File: src/rtl/led_pwm_dimmer_pkg.sv
// -----------------------------------------------------------------------------
// led_pwm_pkg
// Shared types and helpers for the LED PWM dimmer.
//   state_e   : cross-fade FSM states (IDLE, FADE_OUT, SWAP, FADE_IN)
//   SAT_W     : working width of the saturating helper (PWM_BITS must be <= SAT_W)
//   PWM_MAX   : largest level for the default 8-bit brightness resolution
//   sat_step  : saturating add (clamped to a ceiling) / subtract (clamped to a floor)
// -----------------------------------------------------------------------------
package led_pwm_pkg;

  typedef enum logic [1:0] {
    IDLE     = 2'd0,
    FADE_OUT = 2'd1,
    SWAP     = 2'd2,
    FADE_IN  = 2'd3
  } state_e;

  localparam int SAT_W            = 16;
  localparam int PWM_BITS_DEFAULT = 8;
  localparam int unsigned PWM_MAX = (2 ** PWM_BITS_DEFAULT) - 1;

  // Arithmetic is done one bit wider than the operands so that the sum can
  // never wrap before it is compared with the ceiling.
  // up=1 : min(level + step, limit)
  // up=0 : max(level - step, limit)
  function automatic logic [SAT_W-1:0] sat_step(
    input logic [SAT_W-1:0] level,
    input logic [SAT_W-1:0] step,
    input logic [SAT_W-1:0] limit,
    input logic             up
  );
    logic [SAT_W:0] wide;
    if (up) begin
      wide = {1'b0, level} + {1'b0, step};
      if (wide > {1'b0, limit}) begin
        wide = {1'b0, limit};
      end else begin
        wide = wide;
      end
    end else begin
      if ({1'b0, level} > ({1'b0, step} + {1'b0, limit})) begin
        wide = {1'b0, level} - {1'b0, step};
      end else begin
        wide = {1'b0, limit};
      end
    end
    return wide[SAT_W-1:0];
  endfunction

endpackage

File: src/rtl/led_pwm_dimmer_if.sv
// -----------------------------------------------------------------------------
// led_pwm_dimmer_if
// Pattern handshake and LED drive bundle between pattern source and dimmer.
//   in_valid/in_ready/in_pattern : pattern transfer (valid/ready)
//   brightness                   : programmed target level
//   led_out                      : PWM-modulated LED pins
//   busy                         : a cross-fade is in progress
//   period_start                 : one-cycle pulse at each PWM period boundary
// master = pattern source side, slave = dimmer side.
// -----------------------------------------------------------------------------
interface led_pwm_dimmer_if #(
  parameter int WIDTH    = 8,
  parameter int PWM_BITS = 8
);
  logic                in_valid;
  logic                in_ready;
  logic [WIDTH-1:0]    in_pattern;
  logic [PWM_BITS-1:0] brightness;
  logic [WIDTH-1:0]    led_out;
  logic                busy;
  logic                period_start;

  modport master (
    output in_valid, in_pattern, brightness,
    input  in_ready, led_out, busy, period_start
  );

  modport slave (
    input  in_valid, in_pattern, brightness,
    output in_ready, led_out, busy, period_start
  );
endinterface

File: src/rtl/led_pwm_dimmer_timebase.sv
// -----------------------------------------------------------------------------
// led_pwm_timebase
// PWM timebase: a prescaler that advances the PWM counter once every PRESCALE
// clocks, and a registered period marker.
//   CLK, RST_N     : clock, asynchronous active-low reset
//   pwm_cnt_o      : current PWM count (wraps modulo 2^PWM_BITS)
//   period_start_o : high for one cycle, in the first cycle pwm_cnt_o reads 0
//                    after a wrap (not after reset)
// -----------------------------------------------------------------------------
module led_pwm_timebase #(
  parameter int PWM_BITS = 8,
  parameter int PRESCALE = 4
) (
  input  logic                CLK,
  input  logic                RST_N,
  output logic [PWM_BITS-1:0] pwm_cnt_o,
  output logic                period_start_o
);

  localparam int              PS_W    = (PRESCALE > 1) ? $clog2(PRESCALE) : 1;
  localparam logic [PS_W-1:0] PS_LAST = PS_W'(PRESCALE - 1);

  logic [PS_W-1:0]     prescaler_q, prescaler_d;
  logic [PWM_BITS-1:0] pwm_cnt_q, pwm_cnt_d;
  logic                period_start_q, period_start_d;
  logic                tick_s;

  // Next-state of prescaler, PWM counter and period marker.
  always_comb begin
    tick_s         = (prescaler_q == PS_LAST);
    prescaler_d    = prescaler_q + PS_W'(1);
    pwm_cnt_d      = pwm_cnt_q;
    period_start_d = 1'b0;
    if (tick_s) begin
      prescaler_d    = {PS_W{1'b0}};
      pwm_cnt_d      = pwm_cnt_q + PWM_BITS'(1);
      // Flag the edge where the counter rolls over so the pulse lines up
      // with the first cycle of count 0.
      period_start_d = (pwm_cnt_q == {PWM_BITS{1'b1}});
    end else begin
      pwm_cnt_d      = pwm_cnt_q;
      period_start_d = 1'b0;
    end
  end

  // Timebase state registers.
  always_ff @(posedge CLK or negedge RST_N) begin
    if (!RST_N) begin
      prescaler_q    <= {PS_W{1'b0}};
      pwm_cnt_q      <= {PWM_BITS{1'b0}};
      period_start_q <= 1'b0;
    end else begin
      prescaler_q    <= prescaler_d;
      pwm_cnt_q      <= pwm_cnt_d;
      period_start_q <= period_start_d;
    end
  end

  assign pwm_cnt_o      = pwm_cnt_q;
  assign period_start_o = period_start_q;

endmodule

File: src/rtl/led_pwm_dimmer.sv
// -----------------------------------------------------------------------------
// led_pwm_dimmer
// Accepts LED patterns over valid/ready and drives PWM-dimmed LED pins. Every
// new pattern is cross-faded: level ramps to 0, the pattern swaps, then the
// level ramps back up to the programmed brightness. Levels only move at PWM
// period boundaries.
//   CLK, RST_N : clock, asynchronous active-low reset
//   bus        : led_pwm_dimmer_if.slave (in_valid, in_ready, in_pattern,
//                brightness, led_out, busy, period_start)
// Build option: define LED_PWM_INVERT_EN for active-low LED boards (led_out
// inverted, reset value all ones); in_pattern bit = 1 still means "on".
// -----------------------------------------------------------------------------
module led_pwm_dimmer
  import led_pwm_pkg::*;
#(
  parameter int WIDTH     = 8,
  parameter int PWM_BITS  = 8,
  parameter int PRESCALE  = 4,
  parameter int FADE_STEP = 16
) (
  input logic             CLK,
  input logic             RST_N,
  led_pwm_dimmer_if.slave bus
);

`ifdef LED_PWM_INVERT_EN
  localparam logic [WIDTH-1:0] LED_OFF = {WIDTH{1'b1}};
`else
  localparam logic [WIDTH-1:0] LED_OFF = {WIDTH{1'b0}};
`endif

  state_e              state_q, state_d;
  logic [PWM_BITS-1:0] level_q, level_d;
  logic [PWM_BITS-1:0] target_q, target_d;
  logic [WIDTH-1:0]    active_q, active_d;
  logic [WIDTH-1:0]    pending_q, pending_d;
  logic [WIDTH-1:0]    led_q, led_d;
  logic [PWM_BITS-1:0] pwm_cnt_s;
  logic                period_start_s;
  logic [PWM_BITS-1:0] fade_up_s, fade_down_s;

  led_pwm_timebase #(
    .PWM_BITS (PWM_BITS),
    .PRESCALE (PRESCALE)
  ) u_timebase (
    .CLK            (CLK),
    .RST_N          (RST_N),
    .pwm_cnt_o      (pwm_cnt_s),
    .period_start_o (period_start_s)
  );

  // Cross-fade FSM: next state, level, target and pattern registers.
  always_comb begin
    state_d   = state_q;
    level_d   = level_q;
    active_d  = active_q;
    pending_d = pending_q;
    // Brightness is sampled at the period boundary and the freshly sampled
    // value is what the level moves towards in that same update.
    if (period_start_s) begin
      target_d = bus.brightness;
    end else begin
      target_d = target_q;
    end
    fade_up_s   = PWM_BITS'(sat_step(SAT_W'(level_q), SAT_W'(FADE_STEP), SAT_W'(target_d), 1'b1));
    fade_down_s = PWM_BITS'(sat_step(SAT_W'(level_q), SAT_W'(FADE_STEP), {SAT_W{1'b0}}, 1'b0));

    case (state_q)
      IDLE: begin
        if (period_start_s) begin
          level_d = target_d;
        end else begin
          level_d = level_q;
        end
        if (bus.in_valid) begin
          pending_d = bus.in_pattern;
          state_d   = FADE_OUT;
        end else begin
          state_d   = IDLE;
        end
      end
      FADE_OUT: begin
        if (period_start_s) begin
          if (level_q == {PWM_BITS{1'b0}}) begin
            state_d = SWAP;
          end else begin
            level_d = fade_down_s;
          end
        end else begin
          state_d = FADE_OUT;
        end
      end
      SWAP: begin
        active_d = pending_q;
        state_d  = FADE_IN;
      end
      FADE_IN: begin
        if (period_start_s) begin
          // Also covers a target lowered below the current level mid-fade.
          if (level_q >= target_d) begin
            level_d = target_d;
            state_d = IDLE;
          end else begin
            level_d = fade_up_s;
          end
        end else begin
          state_d = FADE_IN;
        end
      end
      default: begin
        state_d = IDLE;
      end
    endcase
  end

  // PWM compare: a lane is lit while the counter is below the level.
  always_comb begin
    if (pwm_cnt_s < level_q) begin
      led_d = active_q;
    end else begin
      led_d = {WIDTH{1'b0}};
    end
`ifdef LED_PWM_INVERT_EN
    led_d = ~led_d;
`endif
  end

  // State and datapath registers.
  always_ff @(posedge CLK or negedge RST_N) begin
    if (!RST_N) begin
      state_q   <= IDLE;
      level_q   <= {PWM_BITS{1'b0}};
      target_q  <= {PWM_BITS{1'b0}};
      active_q  <= {WIDTH{1'b0}};
      pending_q <= {WIDTH{1'b0}};
      led_q     <= LED_OFF;
    end else begin
      state_q   <= state_d;
      level_q   <= level_d;
      target_q  <= target_d;
      active_q  <= active_d;
      pending_q <= pending_d;
      led_q     <= led_d;
    end
  end

  assign bus.in_ready     = (state_q == IDLE);
  assign bus.busy         = (state_q != IDLE);
  assign bus.period_start = period_start_s;
  assign bus.led_out      = led_q;

endmodule
File: src/flat_wrapper.sv
// flat-port wrapper written by rule: the top's interface ports become plain ports
module led_pwm_dimmer_flat import led_pwm_pkg::*;
#(
  parameter int WIDTH     = 8,
  parameter int PWM_BITS  = 8,
  parameter int PRESCALE  = 4,
  parameter int FADE_STEP = 16
)
  (CLK, RST_N, bus_in_valid, bus_in_pattern, bus_brightness, bus_in_ready, bus_led_out, bus_busy, bus_period_start);
  led_pwm_dimmer_if #(.WIDTH(WIDTH), .PWM_BITS(PWM_BITS)) bus_i ();
  input logic CLK;
  input logic RST_N;
  input wire logic [$bits(bus_i.in_valid)-1:0] bus_in_valid;
  input wire logic [$bits(bus_i.in_pattern)-1:0] bus_in_pattern;
  input wire logic [$bits(bus_i.brightness)-1:0] bus_brightness;
  output wire logic [$bits(bus_i.in_ready)-1:0] bus_in_ready;
  output wire logic [$bits(bus_i.led_out)-1:0] bus_led_out;
  output wire logic [$bits(bus_i.busy)-1:0] bus_busy;
  output wire logic [$bits(bus_i.period_start)-1:0] bus_period_start;
  assign bus_i.in_valid = bus_in_valid;
  assign bus_i.in_pattern = bus_in_pattern;
  assign bus_i.brightness = bus_brightness;
  assign bus_in_ready = bus_i.in_ready;
  assign bus_led_out = bus_i.led_out;
  assign bus_busy = bus_i.busy;
  assign bus_period_start = bus_i.period_start;
  led_pwm_dimmer #(.WIDTH(WIDTH), .PWM_BITS(PWM_BITS), .PRESCALE(PRESCALE), .FADE_STEP(FADE_STEP)) u_core (.CLK(CLK), .RST_N(RST_N), .bus(bus_i));
endmodule
File: config.mk
export PLATFORM = asap7
export DESIGN_NAME = led_pwm_dimmer_flat
export DESIGN_NICKNAME = d
export VERILOG_FILES = /design/src/rtl/led_pwm_dimmer_pkg.sv /design/src/rtl/led_pwm_dimmer_if.sv /design/src/rtl/led_pwm_dimmer_timebase.sv /design/src/rtl/led_pwm_dimmer.sv /design/src/flat_wrapper.sv
export SDC_FILE = /design/constraint.sdc
export NUM_CORES = 1
export LEC_CHECK = 0
export BUFFER_PORTS_ARGS = -buffer_cell BUFx4_ASAP7_75t_R
export CORE_ASPECT_RATIO = 0.6
export CORE_MARGIN = 1
export CORE_UTILIZATION = 60
export CORNER = BC
export CTS_CLUSTER_DIAMETER = 20
export CTS_CLUSTER_SIZE = 28
export DETAILED_ROUTE_END_ITERATION = 16
export PLACE_DENSITY = 0.81
export SYNTH_ARGS = -nofsm -noshare
export SYNTH_HDL_FRONTEND = slang
export SYNTH_SLANG_ARGS = --single-unit
File: constraint.sdc
# times in ps, capacitances in fF
create_clock -name CLK -period 360 [get_ports CLK]
set_input_delay 36 -clock CLK [delete_from_list [all_inputs] [get_ports CLK]]
set_output_delay 36 -clock CLK [all_outputs]
set_load 5 [all_outputs]
==> results of run 1 <==
path summary, 6_finish.rpt:
kind | endpoint
max | u_core.level_q[3]
min | u_core.target_q[1]
max reg2reg | u_core.level_q[3]
min reg2reg | u_core.active_q[0]
max in group asynchronous | u_core.bus.led_out[7]
min in group CLK | u_core.pending_q[5]
where the power goes:
group          internal, mW  total (mW)  switching [mW]
Combinational       0.00600      0.0167          0.0107
Clock                0.0582       0.129          0.0710
Sequential            0.149       0.149               0
Total                 0.213       0.295          0.0817
flip-flops by register name, summed over array words and instances, names as in the netlist, 2 cells and up:
signal                         flops
u_core.active_q                    8
u_core.bus.led_out                 8
u_core.level_q                     8
u_core.pending_q                   8
u_core.target_q                    8
u_core.u_timebase.pwm_cnt_o        8
u_core.state_q                     2
u_core.u_timebase.prescaler_q      2
metal layers:
layer | GRT usage | vias to the layer above | wire length [um]
M4 | 0.0271 | 18 | 92
M6 | 0 | 0 | 0
M2 | 0.213 | 1369 | 276
M5 | 0.0161 | 0 | 14
M3 | 0.131 | 196 | 263
M1 | - | 1002 | -
M7 | 0 | - | 0
cells in the final DEF (no fill, tap or decap), types with 2 or more instances in the layout:
cell / netlist / final
NAND2x1: 20 / 20
OR2x2: 7 / 7
OA211x2: 4 / 4
AND4x1: 2 / 2
AND3x1: 12 / 12
OR4x1: 2 / 2
AND2x2: 10 / 10
INVx1: 32 / 32
TIEHIx1: 1 / 53
BUFx3: 3 / 2
AO221x1: 4 / 4
DFFASRHQNx1: 53 / 53
BUFx4: 0 / 34
OAI21x1: 6 / 6
AO21x1: 11 / 11
NAND2x2: 2 / 2
OA22x2: 3 / 3
AOI21x1: 9 / 9
MAJx2: 15 / 15
OAI22x1: 4 / 4
OA21x2: 17 / 17
OR3x1: 5 / 5
XNOR2x2: 13 / 13
NOR2x1: 21 / 21
final cells by class:
cell class	count	area [um^2]
Sequential cell	53	20.1
Multi-Input combinational cell	175	19.0
Fill cell	370	18.7
Timing Repair Buffer	31	3.13
Tie cell	53	2.32
Inverter	33	1.47
Tap cell	46	1.34
Clock buffer	7	0.816
Clock inverter	1	0.102
worst max-delay path: stages, from the launching register on:
cell and delay [ps]:
DFFASRHQNx1 68, NOR2x1 19, XNOR2x2 32, XOR2x1 19, OR4x1 30, OR5x1 27, OA211x2 37, OAI21x1 15
NAND2x1 19, OAI22x1 13
cells by family (layout without fill, tap and decap cells):
| group | count (synthesis) | after routing | synth area share |
|---|---|---|---|
| buffers and inverters | 50 | 72 | 0.0757 |
| and+or+nand+nor | 83 | 83 | 0.178 |
| xor gates and xnor gates | 16 | 16 | 0.0612 |
| DFF | 53 | 53 | 0.474 |
| other | 1 | 53 | 0.00103 |
| AOI/OAI and AO/OA | 61 | 61 | 0.164 |
| adders and majority gates | 15 | 15 | 0.0464 |
==> qor.yml, run 1 <==
yosys:
  seq_area_frac_synth: 0.474
  synth_area_leaders: "DFFASRHQNx1 (47%), XNOR2x2 (4.9%), MAJx2 (4.6%), NOR2x1 (4.3%), NAND2x1 (4.1%)"
  synth_top_cell_by_area: "DFFASRHQNx1"
  synth-main-ff-cell: "DFFASRHQNx1"
  netlist_area_um2: 42.4
  ys_ff_latch: 53
  async_reset_ff_frac: 1.00
  syn_avg_cell_area_um2: 0.152
  post-synth-top-area-fraction: 0.474
  synth_warnings: 1
  synthTopCellsByCount: "DFFASRHQNx1 (53), INVx1 (32), NOR2x1 (21), NAND2x1 (20), OA21x2 (17)"
  synth.most_common_cell: "DFFASRHQNx1"
  syn_inst: 279
  yosysUniqueCellTypes: 36
placed_design:
  routabilityCongestion: 0.564
  place_ws_ps: 70.5
  placedCellCount: 391
  portBuffers: 29
  dp_hpwl_um: 495
  place_area_um2: 47.4
clock_tree:
  cts_setup_buffers: 0
  cts_resized: 0
  ctsHoldBuffers: 0
  cts_buffer_depth: 2
  root_buffer: "BUFx4"
  cts_tree: "built"
  clk_pin_slew_ps: 23
  cts-htree-levels: 2
  clkLatencyLatePin_ps: 45
  clkSinkCount: 53
  cts_made_buffers: 5
grt:
  grt_overflow_total: 0
  grt_pass1_vias: 2312
  track_usage: 0.0785
  grt_start_max_net_pins: 54
  grt_pass1_wl_um: 1090
outcome:
  status: "complete, but fails checks"
  violations: "negative hold slack"
sta:
  timing.setup.tns_ps: 0
  setup_ws_ps: 67.1
  hold_viol_final: 5
  holdWs_ps: -3.63
  max_freq_mhz: 3410
  finalCritPeriodShare: 0.814
  setup_violations: 0
  max-slew-margin-rel: 0.608
  grt_setup_unrepaired: "no"
  min_period_ps: 293
  finClkSkew_ps: 4.11
  slew_viol_final: 0
  tightest_slew_ps: 125
setup_path:
  path_class: "reg -> reg"
  reg2reg_from: "u_core.level_q[5]"
  cp-startpoint: "u_core.level_q[5]"
  cp.arrival_ps: 325
  cp-start-kind: "flip-flop"
  worst_setup_path_end_kind: "flip-flop"
  r2r_setup_slack_ps: 67
  crit_fanout: 9
  cp.required_ps: 392
  r2r_cells: 9
route:
  vias_per_cell: 6.48
  drt-total-wl_um: 648
  first_pass_iters: 4
  wl_per_cell_um: 1.62
  drt-initial-drc-count: 82
  drc: 0
  vias: 2585
  ant_nets: 0
power_and_ir_drop:
  powerDensity_mw_per_mm2: 6110
  leakage_nw: 27.4
  finalPower_mw: 0.295
  peakVddDrop_mv: 4.22
job:
  cap_viol_max_count: 0
floorplanning:
  die_area_um2: 109
  start_util: 0.632
  rows: 23
  die_w_um: 12.9
  core_area_um2: 67.1
  ios: 30
  die_y_um: 8.51
final_layout:
  drive_gt1_frac: 0.317
  antenna_cells: 0
  final_cell_area_um2: 48.3
  fin_nets: 371
  finish.utilization: 0.720
  finalNonFillerCells: 399
  area_delta_synth_final_pct: 14.0
min_path:
  worstHoldPathType: "in -> async"
No activity file was read; power rests on OpenSTA's default activity.
==> run 2: changes to the inputs <==
- CORE_UTILIZATION: 60 -> 54
- PLACE_DENSITY: 0.81 -> 0.77
- clock period: 360 -> 240 ps (I/O delays scaled with it)
==> qor.yml, run 2 (synthesis gave the netlist of run 1 again) <==
route:
  route.m4.wl_um: 88
  drt-total-wl_um: 755
  drt-initial-drc-count: 45
  dr_wl_m3_um: 329
  first_pass_iters: 4
  vias_per_cell: 6.39
  wl_per_cell_um: 1.68
  routedLengthm2_um: 321
  ant_nets: 0
  drc: 0
  vias: 2868
min_path:
  worstHoldPathType: "in -> reg"
  holdPathStages: 2
  hold_start: "bus_brightness[5]"
  hold_end: "u_core.target_q[5]"
setup_path:
  cp.required_ps: 272
  path_class: "reg -> reg"
  cp-start-kind: "flip-flop"
  worst_setup_path_end_kind: "flip-flop"
  cp.arrival_ps: 304
  reg2reg_from: "u_core.u_timebase.period_start_o"
  reg2reg_to: "u_core.level_q[4]"
  crit_fanout: 14
  r2r_cells: 10
  r2r_setup_slack_ps: -32
placed_design:
  place_area_um2: 50.6
  routabilityCongestion: 0.573
  dp_hpwl_um: 573
  portBuffers: 29
final_layout:
  drive_gt1_frac: 0.401
  final_cell_area_um2: 52.8
  finish.utilization: 0.686
  area_delta_synth_final_pct: 24.6
  antenna_cells: 0
  mostFrequentLayoutCells: "DFFASRHQNx1 (53), TIEHIx1 (53), BUFx3 (35), BUFx4 (34), INVx1 (32)"
  fin_nets: 417
sta:
  finClkSkew_ps: 3.66
  hold_viol_final: 0
  setup_violations: 10
  tightest_slew_ps: 107
  max-slew-margin-rel: 0.664
  finalCritPeriodShare: 1.13
  min_period_ps: 272
  max_freq_mhz: 3670
  slew_viol_final: 0
  grt_setup_unrepaired: "yes"
  setup_ws_ps: -32.3
power_and_ir_drop:
  p_sw_mw: 0.121
  leakage_nw: 33.4
  powerDensity_mw_per_mm2: 8940
  p_int_mw: 0.351
  clock_power_share: 0.464
  peakVddDrop_mv: 4.10
  switching_share: 0.255
  seq_power_share: 0.474
  power_frac_comb: 0.061
grt:
  grt_pass1_wl_um: 1230
  grt_pass1_vias: 2539
  track_usage: 0.0830
  grt_start_max_net_pins: 54
  grt_overflow_total: 0
floorplanning:
  start_util: 0.551
  die_w_um: 13.4
  die_y_um: 8.86
  rows: 25
  die_area_um2: 119
  ios: 30
  core_area_um2: 76.9
outcome:
  violations: "negative setup slack"
  status: "complete, but fails checks"
clock_tree:
  root_buffer: "BUFx4"
  clkLatencyLatePin_ps: 45
  cts_buffer_depth: 2
  cts_made_buffers: 5
  clk_pin_slew_ps: 21
  clkSinkCount: 53
  cts-htree-levels: 2
  cts_tree: "built"
job:
  cap_viol_max_count: 0
[run 2: cell count changes in the layout (fill, tap and decap cells not counted), sizes merged]
cell,delta
INV,-1
BUF,+47
[run 2: power groups by stage]
stage               registers (mW)  clock network [mW]  logic, mW
global route                 0.224               0.230     0.0309
detailed placement           0.231                   0     0.0250
global placement             0.231                   0     0.0249
floorplan                    0.231                   0    0.00765
CTS                          0.224               0.220     0.0286
finish                       0.224               0.219     0.0290
[run 2: worst max path at each step]
stage | start | endpoint | slack [ps] | depth (start not counted)
after CTS | u_core.u_timebase.period_start_o | u_core.level_q[2] | -28 | 10
final | u_core.u_timebase.period_start_o | u_core.level_q[4] | -32 | 10
after global routing | u_core.u_timebase.period_start_o | u_core.level_q[4] | -36 | 10
after floorplan | u_core.u_timebase.period_start_o | u_core.level_q[0] | -34 | 12
after global placement | u_core.level_q[5] | u_core.level_q[2] | -27 | 9
after detailed placement | u_core.level_q[5] | u_core.level_q[2] | -31 | 9
[run 2: timing repair]
| action | CTS | global route |
|---|---|---|
| setup buffers | 2 | 1 |
| endpoints found under the setup margin | 10 | 18 |
| hold buffers | 10 | 0 |
| gates resized for setup | 1 | 2 |
| hold endpoints to repair | 33 | 0 |
| pin swaps | 2 | 0 |
[run 2: routing by layer]
layer,vias up,part of all wire,track usage
M4,20,0.12,0.0275
M3,196,0.44,0.144
M5,0,0.020,0.0193
M7,-,0,0
M1,1095,-,-
M2,1557,0.43,0.217
M6,0,0,0
[run 2: critical path, stage by stage (launching register included)]
cell and delay, ps:
DFFASRHQNx1 44, BUFx6f 21, NAND2x2 12, OA21x2 19, XNOR2x2 25, AO21x1 18
OR5x1 30, OA211x2 36, OAI21x1 18, AO21x1 15, OA21x2 15
[run 2: final cells by class]
type | count | area, um^2
well taps | 50 | 1.46
multi-input cells | 175 | 19.2
fillers | 400 | 24.1
clock buffers | 8 | 1.09
flip-flops and latches | 53 | 20.1
inverters | 33 | 1.47
tie cells | 53 | 2.32
repair buffers | 77 | 7.19
[run 2: per-stage QoR]
| step | hold WS [ps] | cells | power [mW] | setup slack [ps] | setup TNS (ps) |
|---|---|---|---|---|---|
| after global placement | 40.3 | 428 | 0.256 | -26.5 | -218 |
| after global routing | 1.39 | 449 | 0.485 | -35.7 | -300 |
| after detailed placement | 40.3 | 428 | 0.256 | -30.9 | -247 |
| after floorplan | 7.10 | 331 | 0.239 | -33.9 | -248 |
| final | 2.97 | 449 | 0.472 | -32.3 | -252 |
| after CTS | 2.87 | 448 | 0.473 | -28.1 | -237 |
==> run 3: changes to the inputs <==
- CORE_UTILIZATION: 54 -> 45
- PLACE_DENSITY: 0.77 -> 0.66
==> qor.yml, run 3 (synthesis gave the netlist of run 1 again) <==
placed_design:
  routabilityCongestion: 0.541
  dp_hpwl_um: 591
  placedCellCount: 432
  portBuffers: 29
grt:
  track_usage: 0.0736
  grt_pass1_wl_um: 1270
  grt_pass1_vias: 2554
  grt_start_max_net_pins: 54
  grt_overflow_total: 0
route:
  drt-total-wl_um: 802
  routedLengthm2_um: 364
  drc: 0
  vias: 2908
  drt-initial-drc-count: 57
  wl_per_cell_um: 1.76
  vias_per_cell: 6.38
  ant_nets: 0
  first_pass_iters: 4
  route.m4.wl_um: 86
  dr_wl_m3_um: 333
sta:
  grt_setup_unrepaired: "yes"
  slew_viol_final: 0
  finalCritPeriodShare: 1.15
  min_period_ps: 275
  finClkSkew_ps: 4.29
  max_freq_mhz: 3630
  setup_violations: 18
  max-slew-margin-rel: 0.626
  tightest_slew_ps: 120
  timing.setup.tns_ps: -324
  hold_viol_final: 0
  holdWs_ps: 0.601
  setup_ws_ps: -35.4
final_layout:
  finish.utilization: 0.582
  mostFrequentLayoutCells: "DFFASRHQNx1 (53), TIEHIx1 (53), BUFx3 (36), BUFx4 (34), INVx1 (32)"
  fin_nets: 420
  drive_gt1_frac: 0.410
  fillers: 508
  finalNonFillerCells: 456
  area_delta_synth_final_pct: 25.0
  antenna_cells: 0
clock_tree:
  cts_buffer_depth: 2
  clk_pin_slew_ps: 23
  cts-htree-levels: 2
  clkLatencyLatePin_ps: 46
  cts_made_buffers: 5
  cts_tree: "built"
  root_buffer: "BUFx4"
  clkSinkCount: 53
floorplanning:
  rows: 27
  die_w_um: 14.5
  die_y_um: 9.52
  start_util: 0.466
  ios: 30
  core_area_um2: 90.9
  die_area_um2: 138
setup_path:
  crit_fanout: 7
  path_class: "reg -> reg"
  cp.arrival_ps: 307
  worst_setup_path_end_kind: "flip-flop"
  cp.required_ps: 272
  cp-start-kind: "flip-flop"
power_and_ir_drop:
  leakage_nw: 33.6
  peakVddDrop_mv: 3.02
  powerDensity_mw_per_mm2: 8030
outcome:
  status: "complete, but fails checks"
  violations: "negative setup slack"
min_path:
  worstHoldPathType: "in -> async"
job:
  cap_viol_max_count: 0
[run 3: cell types whose count changed in the layout (fill, tap and decap cells not counted), sizes merged]
| cell | change |
|---|---|
| INV | +2 |
| BUF | +1 |
[run 3: path summary, 6_finish.rpt]
check | startpoint | endpoint | slack [ps] | cells past startpoint
worst max-delay path | u_core.u_timebase.period_start_o | u_core.state_q[1] | -35 | 11
worst min-delay path | RST_N | u_core.bus.led_out[6] | 0.6 | 2
worst max register to register | u_core.u_timebase.period_start_o | u_core.state_q[1] | -35 | 11
worst min register to register | u_core.u_timebase.pwm_cnt_o[7] | u_core.u_timebase.period_start_o | 38 | 1
max in group asynchronous | RST_N | u_core.u_timebase.pwm_cnt_o[7] | 203 | 2
min in group CLK | bus_in_pattern[4] | u_core.pending_q[4] | 7 | 3
[run 3: through the flow]
step | setup slack (ps) | total power, mW | area, um^2
after floorplan | -33.9 | 0.239 | 44.7
after global placement | -29.4 | 0.256 | 50.6
after detailed placement | -32.8 | 0.257 | 50.6
after CTS | -33.1 | 0.428 | 52.3
after global routing | -40.0 | 0.440 | 53.0
final | -35.4 | 0.425 | 53.0
[run 3: what timing repair did]
action                                  CTS  global route
hold buffers                             11             0
endpoints found under the hold margin    42             0
endpoints found under the setup margin   18            18
gates resized for setup                   3             5
cloned                                    0             1
setup buffers                             0             4
pin swaps                                 4             5
[run 3: worst max-delay path, stage by stage (launching register included)]
cell         delay (ps)
DFFASRHQNx1          48
BUFx3                18
BUFx6f               15
OA21x2               22
BUFx3                15
MAJx2                21
MAJx2                20
MAJx2                20
MAJx2                19
AND3x1               13
OR4x1                27
XNOR2x2              22
[run 3: cell type report]
| type | count | area [um^2] | area share |
|---|---|---|---|
| Timing Repair Buffer | 80 | 7.46 | 0.141 |
| Inverter | 33 | 1.47 | 0.0278 |
| Multi-Input combinational cell | 175 | 19.3 | 0.364 |
| Clock buffer | 6 | 0.583 | 0.0110 |
| Tie cell | 53 | 2.32 | 0.0438 |
| Clock inverter | 2 | 0.175 | 0.00330 |
| Tap cell | 54 | 1.57 | 0.0297 |
| Sequential cell | 53 | 20.1 | 0.379 |
[run 3: layer usage]
metal | global-route usage | share of wire | vias to the layer above
M1 | - | - | 1101
M2 | 0.200 | 0.45 | 1612
M3 | 0.121 | 0.42 | 173
M4 | 0.0232 | 0.11 | 22
M5 | 0.0181 | 0.022 | 0
M6 | 0 | 0 | 0
M7 | 0 | 0 | -
[run 3: report_power, final]
| group | switching [mW] | internal, mW | total, mW |
|---|---|---|---|
| combinational | 0.0174 | 0.0120 | 0.0294 |
| sequential | 0 | 0.224 | 0.224 |
| clock | 0.111 | 0.0612 | 0.172 |
